==> src/rtl/pov_column_sequencer_if.sv <==
// Column-timer / LED-stage handshake bundle for pov_column_sequencer.
// The master drives the timing and control inputs. The slave (the sequencer) drives the load and status outputs.
interface pov_column_sequencer_if #(
  parameter int COL_W = 8
);
  logic             run;
  logic             start;
  logic [1:0]       mode;
  logic             new_col;
  logic             index;
  logic             load_led;
  logic [COL_W-1:0] col_addr;
  logic             invert;
  logic             frame_done;
  logic             busy;
  logic             overrun;

  modport master (
    output run, start, mode, new_col, index,
    input  load_led, col_addr, invert, frame_done, busy, overrun
  );

  modport slave (
    input  run, start, mode, new_col, index,
    output load_led, col_addr, invert, frame_done, busy, overrun
  );
endinterface

==> src/rtl/pov_column_sequencer.sv <==
// Sequences column loads for a rotating POV LED bar.
// It counts columns and revolutions and applies a scroll offset and/or invert effect per step.
module pov_column_sequencer #(
  parameter int NUM_COLS      = 256,
  parameter int COL_W         = 8,
  parameter int REVS_PER_STEP = 4,
  parameter int REV_W         = 4,
  parameter int STEP          = 1
) (
  input  logic                 clk,
  input  logic                 rst,
  pov_column_sequencer_if.slave bus
);
  // One extra bit lets the column count reach NUM_COLS and lets sums be wrapped without a divider.
  localparam int SUM_W = COL_W + 1;
  localparam logic [SUM_W-1:0] NUM_COLS_S = SUM_W'(NUM_COLS);
  localparam logic [SUM_W-1:0] STEP_S     = SUM_W'(STEP);
  localparam logic [REV_W-1:0] REV_LAST   = REV_W'(REVS_PER_STEP - 1);

  typedef enum logic [1:0] {
    MODE_FIXED      = 2'd0,
    MODE_SCROLL     = 2'd1,
    MODE_BLINK      = 2'd2,
    MODE_SCROLL_INV = 2'd3
  } mode_t;

  typedef enum logic [2:0] {
    IDLE, ARM, WAIT_COL, LOAD, REV_END, SHIFT
  } state_t;

  state_t           state_q, state_d;
  mode_t            mode_q, mode_d;
  logic [SUM_W-1:0] col_cnt_q, col_cnt_d;
  logic [REV_W-1:0] rev_cnt_q, rev_cnt_d;
  logic [COL_W-1:0] offset_q, offset_d;
  logic             idx_pend_q, idx_pend_d;
  logic             load_led_q, load_led_d;
  logic [COL_W-1:0] col_addr_q, col_addr_d;
  logic             invert_q, invert_d;
  logic             frame_done_q, frame_done_d;
  logic             busy_q, busy_d;
  logic             overrun_q, overrun_d;

  logic [SUM_W-1:0] col_sum, off_sum;
  logic [COL_W-1:0] col_wrap, off_wrap;
  logic             scroll_en, blink_en;

  assign col_sum  = {1'b0, col_cnt_q[COL_W-1:0]} + {1'b0, offset_q};
  assign col_wrap = COL_W'((col_sum >= NUM_COLS_S) ? col_sum - NUM_COLS_S : col_sum);
  assign off_sum  = {1'b0, offset_q} + STEP_S;
  assign off_wrap = COL_W'((off_sum >= NUM_COLS_S) ? off_sum - NUM_COLS_S : off_sum);

  assign scroll_en = (mode_q == MODE_SCROLL) || (mode_q == MODE_SCROLL_INV);
  assign blink_en  = (mode_q == MODE_BLINK)  || (mode_q == MODE_SCROLL_INV);

  // Outputs are registered. The values seen in LOAD and REV_END are computed on the transition into those states.
  always_comb begin
    // NOTE: every signal gets its hold value first, so no branch can leave it unassigned and infer a latch.
    state_d      = state_q;
    mode_d       = mode_q;
    col_cnt_d    = col_cnt_q;
    rev_cnt_d    = rev_cnt_q;
    offset_d     = offset_q;
    idx_pend_d   = idx_pend_q;
    col_addr_d   = col_addr_q;
    invert_d     = invert_q;
    overrun_d    = overrun_q;
    load_led_d   = 1'b0;
    frame_done_d = 1'b0;

    if (state_q != IDLE && !bus.run) begin
      state_d = IDLE;
    end else begin
      case (state_q)
        IDLE: begin
          if (bus.run && bus.start) begin
            mode_d  = mode_t'(bus.mode);
            state_d = ARM;
          end
        end
        ARM: begin
          col_cnt_d  = '0;
          rev_cnt_d  = '0;
          offset_d   = '0;
          invert_d   = 1'b0;
          overrun_d  = 1'b0;
          idx_pend_d = 1'b0;
          state_d    = WAIT_COL;
        end
        WAIT_COL: begin
          if (bus.new_col) begin
            state_d = LOAD;
            if (bus.index) idx_pend_d = 1'b1;
            if (col_cnt_q < NUM_COLS_S) begin
              load_led_d = 1'b1;
              col_cnt_d  = col_cnt_q + SUM_W'(1);
              col_addr_d = scroll_en ? col_wrap : col_cnt_q[COL_W-1:0];
            end else begin
              overrun_d = 1'b1;
            end
          end else if (bus.index) begin
            state_d      = REV_END;
            frame_done_d = 1'b1;
            col_cnt_d    = '0;
            idx_pend_d   = 1'b0;
          end
        end
        LOAD: begin
          if (idx_pend_q || bus.index) begin
            state_d      = REV_END;
            frame_done_d = 1'b1;
            col_cnt_d    = '0;
            idx_pend_d   = 1'b0;
          end else begin
            state_d = WAIT_COL;
          end
        end
        REV_END: begin
          if (rev_cnt_q == REV_LAST) begin
            state_d = SHIFT;
          end else begin
            rev_cnt_d = rev_cnt_q + REV_W'(1);
            state_d   = WAIT_COL;
          end
        end
        SHIFT: begin
          rev_cnt_d = '0;
          if (scroll_en) offset_d = off_wrap;
          if (blink_en)  invert_d = ~invert_q;
          state_d = WAIT_COL;
        end
        default: state_d = IDLE;
      endcase
    end

    busy_d = (state_d != IDLE);
  end

  always_ff @(posedge clk) begin
    if (rst) begin
      state_q      <= IDLE;
      mode_q       <= MODE_FIXED;
      col_cnt_q    <= '0;
      rev_cnt_q    <= '0;
      offset_q     <= '0;
      idx_pend_q   <= 1'b0;
      load_led_q   <= 1'b0;
      col_addr_q   <= '0;
      invert_q     <= 1'b0;
      frame_done_q <= 1'b0;
      busy_q       <= 1'b0;
      overrun_q    <= 1'b0;
    end else begin
      // NOTE: non-blocking updates let every flop sample the pre-edge values, whatever the statement order.
      state_q      <= state_d;
      mode_q       <= mode_d;
      col_cnt_q    <= col_cnt_d;
      rev_cnt_q    <= rev_cnt_d;
      offset_q     <= offset_d;
      idx_pend_q   <= idx_pend_d;
      load_led_q   <= load_led_d;
      col_addr_q   <= col_addr_d;
      invert_q     <= invert_d;
      frame_done_q <= frame_done_d;
      busy_q       <= busy_d;
      overrun_q    <= overrun_d;
    end
  end

  assign bus.load_led   = load_led_q;
  assign bus.col_addr   = col_addr_q;
  assign bus.invert     = invert_q;
  assign bus.frame_done = frame_done_q;
  assign bus.busy       = busy_q;
  assign bus.overrun    = overrun_q;
endmodule
==> src/flat_wrapper.sv <==
// flat-port wrapper written by rule: the top's interface ports become plain ports
module pov_column_sequencer_flat 
#(
  parameter int NUM_COLS      = 256,
  parameter int COL_W         = 8,
  parameter int REVS_PER_STEP = 4,
  parameter int REV_W         = 4,
  parameter int STEP          = 1
)
  (clk, rst, bus_run, bus_start, bus_mode, bus_new_col, bus_index, bus_load_led, bus_col_addr, bus_invert, bus_frame_done, bus_busy, bus_overrun);
  pov_column_sequencer_if #(.COL_W(COL_W)) bus_i ();
  input  logic clk;
  input  logic rst;
  input wire logic [$bits(bus_i.run)-1:0] bus_run;
  input wire logic [$bits(bus_i.start)-1:0] bus_start;
  input wire logic [$bits(bus_i.mode)-1:0] bus_mode;
  input wire logic [$bits(bus_i.new_col)-1:0] bus_new_col;
  input wire logic [$bits(bus_i.index)-1:0] bus_index;
  output wire logic [$bits(bus_i.load_led)-1:0] bus_load_led;
  output wire logic [$bits(bus_i.col_addr)-1:0] bus_col_addr;
  output wire logic [$bits(bus_i.invert)-1:0] bus_invert;
  output wire logic [$bits(bus_i.frame_done)-1:0] bus_frame_done;
  output wire logic [$bits(bus_i.busy)-1:0] bus_busy;
  output wire logic [$bits(bus_i.overrun)-1:0] bus_overrun;
  assign bus_i.run = bus_run;
  assign bus_i.start = bus_start;
  assign bus_i.mode = bus_mode;
  assign bus_i.new_col = bus_new_col;
  assign bus_i.index = bus_index;
  assign bus_load_led = bus_i.load_led;
  assign bus_col_addr = bus_i.col_addr;
  assign bus_invert = bus_i.invert;
  assign bus_frame_done = bus_i.frame_done;
  assign bus_busy = bus_i.busy;
  assign bus_overrun = bus_i.overrun;
  pov_column_sequencer #(.NUM_COLS(NUM_COLS), .COL_W(COL_W), .REVS_PER_STEP(REVS_PER_STEP), .REV_W(REV_W), .STEP(STEP)) u_core (.clk(clk), .rst(rst), .bus(bus_i));
endmodule
==> config.mk <==
export PLATFORM = ihp-sg13g2
export DESIGN_NAME = pov_column_sequencer_flat
export DESIGN_NICKNAME = d
export VERILOG_FILES = /design/src/rtl/pov_column_sequencer_if.sv /design/src/rtl/pov_column_sequencer.sv /design/src/flat_wrapper.sv
export SDC_FILE = /design/constraint.sdc
export NUM_CORES = 1
export LEC_CHECK = 0
export ABC_AREA = 0
export BUFFER_PORTS_ARGS = -buffer_cell sg13g2_buf_4
export CAP_MARGIN = 20
export CORE_ASPECT_RATIO = 0.75
export CORE_MARGIN = 20
export CORE_UTILIZATION = 45
export DETAILED_ROUTE_END_ITERATION = 12
export GPL_ROUTABILITY_DRIVEN = 0
export PLACE_DENSITY_LB_ADDON = 0.05
export SLEW_MARGIN = 0
export SYNTH_ARGS = -nofsm -noshare
export SYNTH_HDL_FRONTEND = slang
export SYNTH_SLANG_ARGS = --single-unit
==> constraint.sdc <==
create_clock -name clk -period 3.1 [get_ports clk]
set_clock_uncertainty 0.2 [all_clocks]
set_input_delay 0.775 -clock clk [delete_from_list [all_inputs] [get_ports clk]]
set_output_delay 0.775 -clock clk [all_outputs]
set_load 0.02 [all_outputs]
## Yosys cells after proc, flatten, opt, wreduce, memory -nomap -nowiden

Index checks and enable logic that the tools add are counted.

- Output and inout port bits: 13
- Logic and storage cells: 101
- Register bits: 40
- Bits of input ports: 8

- Reductions and logical operators: 24
- Bitwise gates (word level): 4
- Order comparisons: 3
- Muxes and demuxes: 34
- Add/sub/neg operators: 6
- Eq/ne operators: 18

Operators by type and width:

| cell | number |
|---|---|
| two-way mux 9 bit | 4 |
| two-way mux 8 bit | 4 |
| case mux 9 bit (3 select lines) | 1 |
| greater-or-equal comparator 9 bit (second input constant) | 2 |
| two-way mux 3 bit | 6 |
| case mux 8 bit (2 select lines) | 1 |
| subtractor 8 x 1 -> 8 bit (second input constant) | 2 |
| case mux 3 bit (5 select lines) | 1 |
| AND reduction 3 bit | 4 |
| AND reduction 4 bit | 3 |
| two-way mux 1 bit | 11 |
| adder 8 x 1 -> 9 bit (second input constant) | 1 |
| adder 8 x 8 -> 9 bit | 1 |
| adder 9 x 1 -> 9 bit (second input constant) | 1 |
| less-than comparator 9 bit (second input constant) | 1 |
| nonzero test 3 bit | 3 |
| != test 2 bit (second input constant) | 4 |
| case mux 4 bit (2 select lines) | 1 |
| equality test 3 x 2 -> 1 bit (second input constant) | 2 |
| equality test 3 bit (second input constant) | 2 |
| != test 2 x 1 -> 1 bit (second input constant) | 3 |
| case mux 1 bit (2 select lines) | 3 |
| nonzero test 2 bit | 3 |
| AND reduction 5 bit | 1 |
| 16 further kinds | 24 |

## Longest topological paths before layout

Gate-level depths: netlist of run 1.

- Depth in word-level cells: 5
- Depth in mapped cells: 8
- Gate-level depth less buffers: 7

## Worst setup path after synthesis of run 1

No wires, ideal clock.

- Kind: input to register
- Start point: in bus_run
- End point: reg u_core.col_cnt_q[5]
- Setup time: 0.123 ns
- Data required time: 2.777 ns
- Path slack: 1.067 ns
- Buffers on the path: 1
- Cell stages on the path: 8
- Arrival time: 1.710 ns
- Path through: buf_2 -> nor2b_1 -> nand2b_1 -> nor4_2 -> and3_1 -> and3_1 -> xnor2_1 -> nor2_1

- Cells in the longest elaborated chain, start to end: 4

Ends and longest elaborated chain:

| item | line | text |
|---|---|---|
| start, declared | flat_wrapper.sv:14 | `input wire logic [$bits(bus_i.run)-1:0] bus_run;` |
| zero test 1 bit | pov_column_sequencer.sv:71 | `if (state_q != IDLE && !bus.run) begin` |
| logical AND 1 bit | pov_column_sequencer.sv:71 |  |
| inverter 1 bit (no source line) | -- |  |
| AND reduction 5 bit (no source line) | -- |  |
| end signal, assigned | pov_column_sequencer.sv:157 | `col_cnt_q <= col_cnt_d;` |
| end, declared | pov_column_sequencer.sv:33 | `logic [SUM_W-1:0] col_cnt_q, col_cnt_d;` |

No other way between the ends.
A chain may end at the register's enable or synchronous reset.

## Worst setup path in the final report of run 1

- Start point: in bus_run
- End point: reg u_core.offset_q[2]

- Cells in the longest elaborated chain, start to end: 4

Ends and longest elaborated chain:

| item | line | text |
|---|---|---|
| zero test 1 bit | pov_column_sequencer.sv:71 |  |
| logical AND 1 bit | pov_column_sequencer.sv:71 |  |
| inverter 1 bit (no source line) | -- |  |
| AND reduction 3 bit (no source line) | -- |  |
| end signal, assigned | pov_column_sequencer.sv:159 | `offset_q <= offset_d;` |
| end, declared | pov_column_sequencer.sv:35 | `logic [COL_W-1:0] offset_q, offset_d;` |

No other way between the ends.

==> results of run 1 <==
registers in the layout (all words and copies together) (netlist names), 2 cells and up:
| register | flops |
|---|---|
| u_core.bus.col_addr | 8 |
| u_core.col_cnt_q | 9 |
| u_core.mode_q | 2 |
| u_core.offset_q | 8 |
| u_core.rev_cnt_q | 4 |
| u_core.state_q | 3 |
cells in the final DEF (no fill, tap or decap), types with 8 or more instances in the layout:
cell type / netlist / final
sg13g2_nand2b_1: 17 / 17
sg13g2_nor3_1: 19 / 19
sg13g2_dfrbpq_1: 40 / 40
sg13g2_nand2_1: 25 / 25
sg13g2_inv_1: 12 / 12
sg13g2_buf_4: 0 / 29
sg13g2_tiehi: 1 / 40
sg13g2_buf_1: 9 / 16
sg13g2_nor2_1: 45 / 45
sg13g2_a21oi_1: 32 / 32
sg13g2_xnor2_1: 12 / 12
sg13g2_nor2b_1: 8 / 8
sg13g2_o21ai_1: 19 / 19
cell families (layout without fill, tap and decap cells):
family | after synthesis | in the layout | share of synthesized area (%)
and+or+nand+nor | 161 | 161 | 32.3
xor gates and xnor gates | 15 | 15 | 4.85
DFF | 40 | 40 | 43.7
other | 1 | 40 | 0.162
AOI/OAI and AO/OA | 65 | 65 | 14.4
buffers and inverters | 26 | 57 | 4.25
muxes | 1 | 1 | 0.404
cell type report:
class                   instances  area share [%]
multi-input cells             242            45.0
flip-flops and latches         40            37.8
repair buffers                 36            7.84
tie cells                      40            5.60
clock buffers                   9            2.52
inverters                      12            1.26
worst min-delay path, cell delays in order, from the launching register on:
cell and delay, ns:
sg13g2_dfrbpq_1 0.18, sg13g2_a21oi_1 0.05, sg13g2_nor3_1 0.03
synth_stat cells (2+ instances only):
library cell / count
sg13g2_nand2_1: 25
sg13g2_xnor2_1: 12
sg13g2_inv_1: 12
sg13g2_and3_1: 7
sg13g2_or2_1: 2
sg13g2_nor2b_1: 8
sg13g2_nor2_1: 45
sg13g2_a22oi_1: 2
sg13g2_nand4_1: 7
sg13g2_and4_1: 3
sg13g2_nand2b_1: 17
sg13g2_a21o_1: 7
sg13g2_a221oi_1: 4
sg13g2_buf_2: 4
sg13g2_o21ai_1: 19
sg13g2_nand3b_1: 5
sg13g2_buf_1: 9
sg13g2_or3_1: 4
sg13g2_and2_1: 4
sg13g2_nor4_1: 7
sg13g2_nand3_1: 6
sg13g2_xor2_1: 3
sg13g2_nor3_1: 19
sg13g2_a21oi_1: 32
sg13g2_dfrbpq_1: 40
metal layers:
metal,global-route usage (%),routed length (µm)
Metal5,0,0
Metal4,0,135
Metal3,10.8,4140
Metal2,12.9,3670
stage by stage:
stage	total power, mW	cells	setup WS (ns)
6_report	0.987	379	1.17
2_1_floorplan	0.754	348	1.07
4_1_cts	0.995	379	1.19
3_3_place_gp	0.774	370	1.02
3_5_place_dp	0.774	370	0.964
5_1_grt	1.02	379	1.04
how the worst max path moves through the flow:
| stage | startpoint | endpoint | slack (ns) | cells past startpoint |
|---|---|---|---|---|
| floorplan | bus_run | u_core.col_cnt_q[5] | 1.07 | 8 |
| global placement | bus_run | u_core.offset_q[6] | 1.02 | 6 |
| detailed placement | bus_run | u_core.offset_q[2] | 0.96 | 6 |
| CTS | bus_run | u_core.offset_q[2] | 1.19 | 6 |
| global route | bus_run | u_core.offset_q[2] | 1.04 | 6 |
| finish | bus_run | u_core.offset_q[2] | 1.17 | 6 |
power breakdown:
group          total, mW  switching [mW]  internal (mW)
Combinational     0.0537          0.0333         0.0204
Sequential         0.712         0.00481          0.707
Clock              0.222           0.115          0.106
Total              0.987           0.153          0.834
==> impl_results.md, run 1 <==
* Height of the chip at 126 µm
* Total cell area at the placement stage at 0.00505 mm²
* Result of the run: finished, final reports clean
* Worst hold endpoint: u_core.bus.overrun
* Kind of start point of the critical path: primary input
* Initial Utilization at 47.0%
* Cell with the largest stage delay on the worst path: sg13g2_nand3_1
* RSZ-0062 raised after global routing: false
* Predominant post-synthesis flop cell: sg13g2_dfrbpq_1
* Number of levels the H-tree was split into at 3
* Top post-synthesis cells by area: sg13g2_dfrbpq_1 44%, sg13g2_nor2_1 7.3%, sg13g2_a21oi_1 6.5%, sg13g2_nand2_1 4.0%, sg13g2_xnor2_1 3.9%
* Root cell of the clock tree: sg13g2_buf_4
* Biggest area consumer among synthesized cells: sg13g2_dfrbpq_1
* Final standard cell utilization of the core at 54.3%
* Global routing usage summed across all routing layers at 5.86%
* Number of max-fanout violations in the final report at 0
* Die Width at 155 µm
* Minimum period implied by the final worst setup slack at 1.93 ns
* Register area share after synthesis at 43.7%
* Worst Path Buf+Inv at 2
* Required @ worst endpoint at 3.00 ns
* Gate count of the mapped netlist at 309
* Reg2Reg Depth at 7
* Proportion of layout cells with a drive suffix above 1 at 8.44%
* Kind of path behind the tightest hold check: register to register
* Via count normalized by instance count at 5.92
* Mean area per synthesized cell at 14.5 µm²
* Pin count of the biggest net entering global routing at 9
* Vias at 2243
* Die outline area at 0.0196 mm²
* Cell depth of the worst min-delay path at 2
* Capture point of the worst reg-to-reg path: u_core.bus.col_addr[7]
* Count of endpoints failing setup in the final report at 0
* Detailed router's first-iteration violation count at 117
* CTS tree: done
* Total of fill cells in the finished design at 568
* Number of synthesized register bits at 40
* Setup_tns at 0 ns
* Cts bufs inserted at 9
* Sort of element at the end of the critical path: register
* Vias in the first global route at 2328
* Hold violation count in the final report at 0
* Number of nets in the finished design at 389
* Overall routed net length at 7950 µm
* Final clock period utilization by the worst path at 62.1%
* Number of nets still failing antenna checks after routing at 0
* Insertion delay to the later sink of the worst-skew pair at 0.22 ns
* Delay of the slowest cell on the worst path at 0.27 ns
* Number of top-level pins at 21
* Area of the mapped netlist at 0.00449 mm²
* Maximum ir drop on the vdd rail at 0.00257 V
* Top achievable clock speed at 519 MHz
* Number of inserted diodes at 0
* Kind of cell adding the most delay to the critical path: simple AND/OR/NAND/NOR gates
* Setup slack on the worst flop-to-flop path at 1.29 ns
* N_taps at 0
* Setup bufs post-CTS at 0
* Core area at 0.00954 mm²
* Number of port buffers at 20
* Portion of synthesized cell area occupied by the leading cell type at 43.7%
* Number of maximum-capacitance constraint violations at 0
* FF-to-FF Start: u_core.offset_q[1]
* Count of distinct cell types in the synthesized netlist at 31
* Min Hold Slack at 0.0902 ns
* Crit Path Class: primary input to register
* Signal arrival time at the worst endpoint at 1.82 ns
* Leakage power figure at 286 nW
* Power density cells at 191 mW/mm²
* Clock Path Buffers at 2
* Sink count of the clock tree at 40
* Clock Pin Slew Worst Setup and Hold Paths at 0.04 ns
* Initial DRT Pass Iterations at 4
* Detailed placer's ending HPWL at 6180 µm
* Worst rel slew slack at 90.0%
* Count of hold buffers inserted by post-cts repair at 0
* Critical Path Fanout Max at 8
* Number of antenna violations at the first check in global routing at 0
* WL per Instance at 21.0 µm
* Number of cell rows at 22
* Global-route wire length before repair at 13000 µm
* Multi-input logic area at 0.00233 mm²
* Slew at the pin closest to its max-slew limit at 0.251 ns
* DRC violations left at 0
* Synth warnings at 1
* Start point of the worst min-delay path: u_core.bus.overrun
* Sequential cell area in the final layout at 0.00196 mm²
* Pins Over Slew Limit at 0
* CP Cell Sequence: buf_4 -> buf_1 -> nand3_1 -> nor2_1 -> nand4_1 -> a21oi_1
* Final instance area at 0.00518 mm²
* Area growth from synthesis to layout at 15.5%
* Sum of overflow across all layers after global routing at 0
* CTS resizes at 0
No activity file was read; power rests on OpenSTA's default activity.
==> inputs of run 2 (changes only) <==
==> constraint.sdc (replaced) <==
create_clock -name clk -period 1.59 [get_ports clk]
set_clock_uncertainty 0.2 [all_clocks]
set_input_delay 0.3975 -clock clk [delete_from_list [all_inputs] [get_ports clk]]
set_output_delay 0.3975 -clock clk [all_outputs]
set_load 0.02 [all_outputs]
==> run 2 against run 1 <==
Register-to-register slack worse by 1.3 ns. Setup slack worse by 1.2 ns. Sequential share of layout area is 3.0 points lower. Global-route usage is 0.37 points higher. Via count is 6.1% higher. Sequential power is 95% higher. Clock power is 92% higher. Sequential cell count stayed put. Routed wire length is 7.3% higher. Final area is 9.0% higher. Hold slack worse by 0.0023 ns. Largest power group unchanged. Highest routed layer unchanged.
==> impl_results.md, run 2 (synthesis results as in run 1) <==
* Number of nets still failing antenna checks after routing at 0
* Detailed placer's ending HPWL at 6830 µm
* Detailed router's first-iteration violation count at 103
* Top achievable clock speed at 631 MHz
* Worst rel slew slack at 92.4%
* Most frequent cells in the layout: 61 x sg13g2_buf_1, 45 x sg13g2_nor2_1, 40 x sg13g2_tiehi, 37 x sg13g2_dfrbpq_1, 31 x sg13g2_a21oi_1
* Result of the run: finished, final reports clean
* Count of endpoints failing setup in the final report at 0
* CTS tree: done
* Largest Register: u_core.col_cnt_q
* Capture point of the worst reg-to-reg path: u_core.bus.col_addr[7]
* Sort of element at the end of the critical path: register
* Sink count of the clock tree at 40
* Height of the chip at 126 µm
* Minimum period implied by the final worst setup slack at 1.59 ns
* Min Hold Slack at 0.0878 ns
* Sum of overflow across all layers after global routing at 0
* Vias at 2380
* Slew at the pin closest to its max-slew limit at 0.192 ns
* Number of top-level pins at 21
* DRC violations left at 0
* Clock Pin Slew Worst Setup and Hold Paths at 0.04 ns
* Die Width at 155 µm
* Cts bufs inserted at 9
* Critical Path Fanout Max at 4
* Kind of path behind the tightest hold check: register to register
* Required @ worst endpoint at 1.50 ns
* Number of antenna violations at the first check in global routing at 0
* Leakage power figure at 267 nW
* Startpoint of the most critical setup path: u_core.col_cnt_q[1]
* Number of nets in the finished design at 440
* FF-to-FF Start: u_core.col_cnt_q[1]
* Overall routed net length at 8530 µm
* Number of maximum-capacitance constraint violations at 0
* Start point of the worst min-delay path: u_core.bus.overrun
* Number of port buffers at 20
* Leading cell type in the layout, fill and taps excluded: sg13g2_buf_1
* N_taps at 0
* Total of fill cells in the finished design at 531
* Die outline area at 0.0196 mm²
* Kind of start point of the critical path: register
* Via count normalized by instance count at 5.53
* Crit Path Class: register to register
* Core area at 0.00954 mm²
* Insertion delay to the later sink of the worst-skew pair at 0.23 ns
* Final clock period utilization by the worst path at 99.7%
* Number of max-fanout violations in the final report at 0
* Pin count of the biggest net entering global routing at 9
* Maximum ir drop on the vdd rail at 0.00650 V
* Hold violation count in the final report at 0
* Signal arrival time at the worst endpoint at 1.50 ns
* Pins Over Slew Limit at 0
* Initial DRT Pass Iterations at 4
* Vias in the first global route at 2434
* Area growth from synthesis to layout at 25.9%
* Global routing usage summed across all routing layers at 6.23%
* Clock Path Buffers at 2
* RSZ-0062 raised after global routing: true
* Post-layout power at 1.93 mW
* Reg2Reg Depth at 9
* Global-route wire length before repair at 13900 µm
* Number of levels the H-tree was split into at 3
* Proportion of layout cells with a drive suffix above 1 at 11.6%
* Initial Utilization at 47.0%
* Setup slack on the worst flop-to-flop path at 0.004 ns
* Number of cell rows at 22
* Root cell of the clock tree: sg13g2_buf_4
* Number of flip-flops in the largest register at 9
* WL per Instance at 19.8 µm
* Count of hold buffers inserted by post-cts repair at 0
* Setup_tns at 0 ns
* Power density cells at 342 mW/mm²
* Setup crit end: u_core.bus.col_addr[7]
* Number of inserted diodes at 0
[run 2: cell count changes in the layout (fill, tap and decap cells not counted), moves of 3 or more]
cell	change
sg13g2_dfrbpq_2	+3
sg13g2_nor4_1	-4
sg13g2_buf_1	+45
sg13g2_dfrbpq_1	-3
sg13g2_nor4_2	+4
sg13g2_buf_2	+5
[run 2: what timing repair did]
action / CTS / global route
hold endpoints to repair: 0 / 0
endpoints found under the setup margin: 1 / 3
gates resized for setup: 2 / 9
pin swaps: 3 / 13
setup buffers: 3 / 5
[run 2: final cells by class]
cell class / count / area, µm² / area share, %
Tie cell: 40 / 290 / 5.14
Sequential cell: 40 / 1970 / 34.8
Inverter: 12 / 65.3 / 1.16
Clock buffer: 9 / 131 / 2.31
Multi-Input combinational cell: 242 / 2400 / 42.4
Timing Repair Buffer: 87 / 802 / 14.2
[run 2: layer usage]
metal	routed length [µm]	track usage, %	up-vias
Metal1	-	-	1301
Metal2	3920	13.2	1060
Metal3	4480	11.8	19
Metal4	131	0	0
Metal5	0	0	-
[run 2: how the worst min path moves through the flow]
stage	to	slack, ns	cells past startpoint
after global routing	u_core.bus.overrun	0.13	2
after floorplan	u_core.idx_pend_q	0.08	2
after global placement	u_core.bus.overrun	0.08	2
final	u_core.bus.overrun	0.09	2
after CTS	u_core.bus.overrun	0.09	2
after detailed placement	u_core.bus.overrun	0.08	2
[run 2: worst max-delay path, stage by stage (launching register included)]
cell and delay [ns]:
sg13g2_dfrbpq_2 0.19, sg13g2_a22oi_1 0.11, sg13g2_o21ai_1 0.13, sg13g2_buf_1 0.10
sg13g2_buf_1 0.07, sg13g2_a21oi_2 0.10, sg13g2_nor4_2 0.07, sg13g2_nor4_2 0.17
sg13g2_mux2_1 0.19, sg13g2_or3_1 0.14
[run 2: per-stage QoR]
step | area, µm² | std cells | util, % | setup slack [ns]
final | 5650 | 430 | 59.2 | 0.00405
after global routing | 5650 | 430 | 59.2 | -0.0782
after CTS | 5560 | 426 | 58.3 | 0.0137
after detailed placement | 5400 | 414 | 56.6 | -0.0697
after global placement | 5400 | 414 | 56.6 | -0.0118
after floorplan | 4810 | 348 | - | -0.0108
[run 2: where the power goes]
group          switching [mW]  total [mW]  internal [mW]
Combinational          0.0672       0.115         0.0478
Clock                   0.218       0.426          0.207
Sequential            0.00970        1.39           1.38
Total                   0.295        1.93           1.63
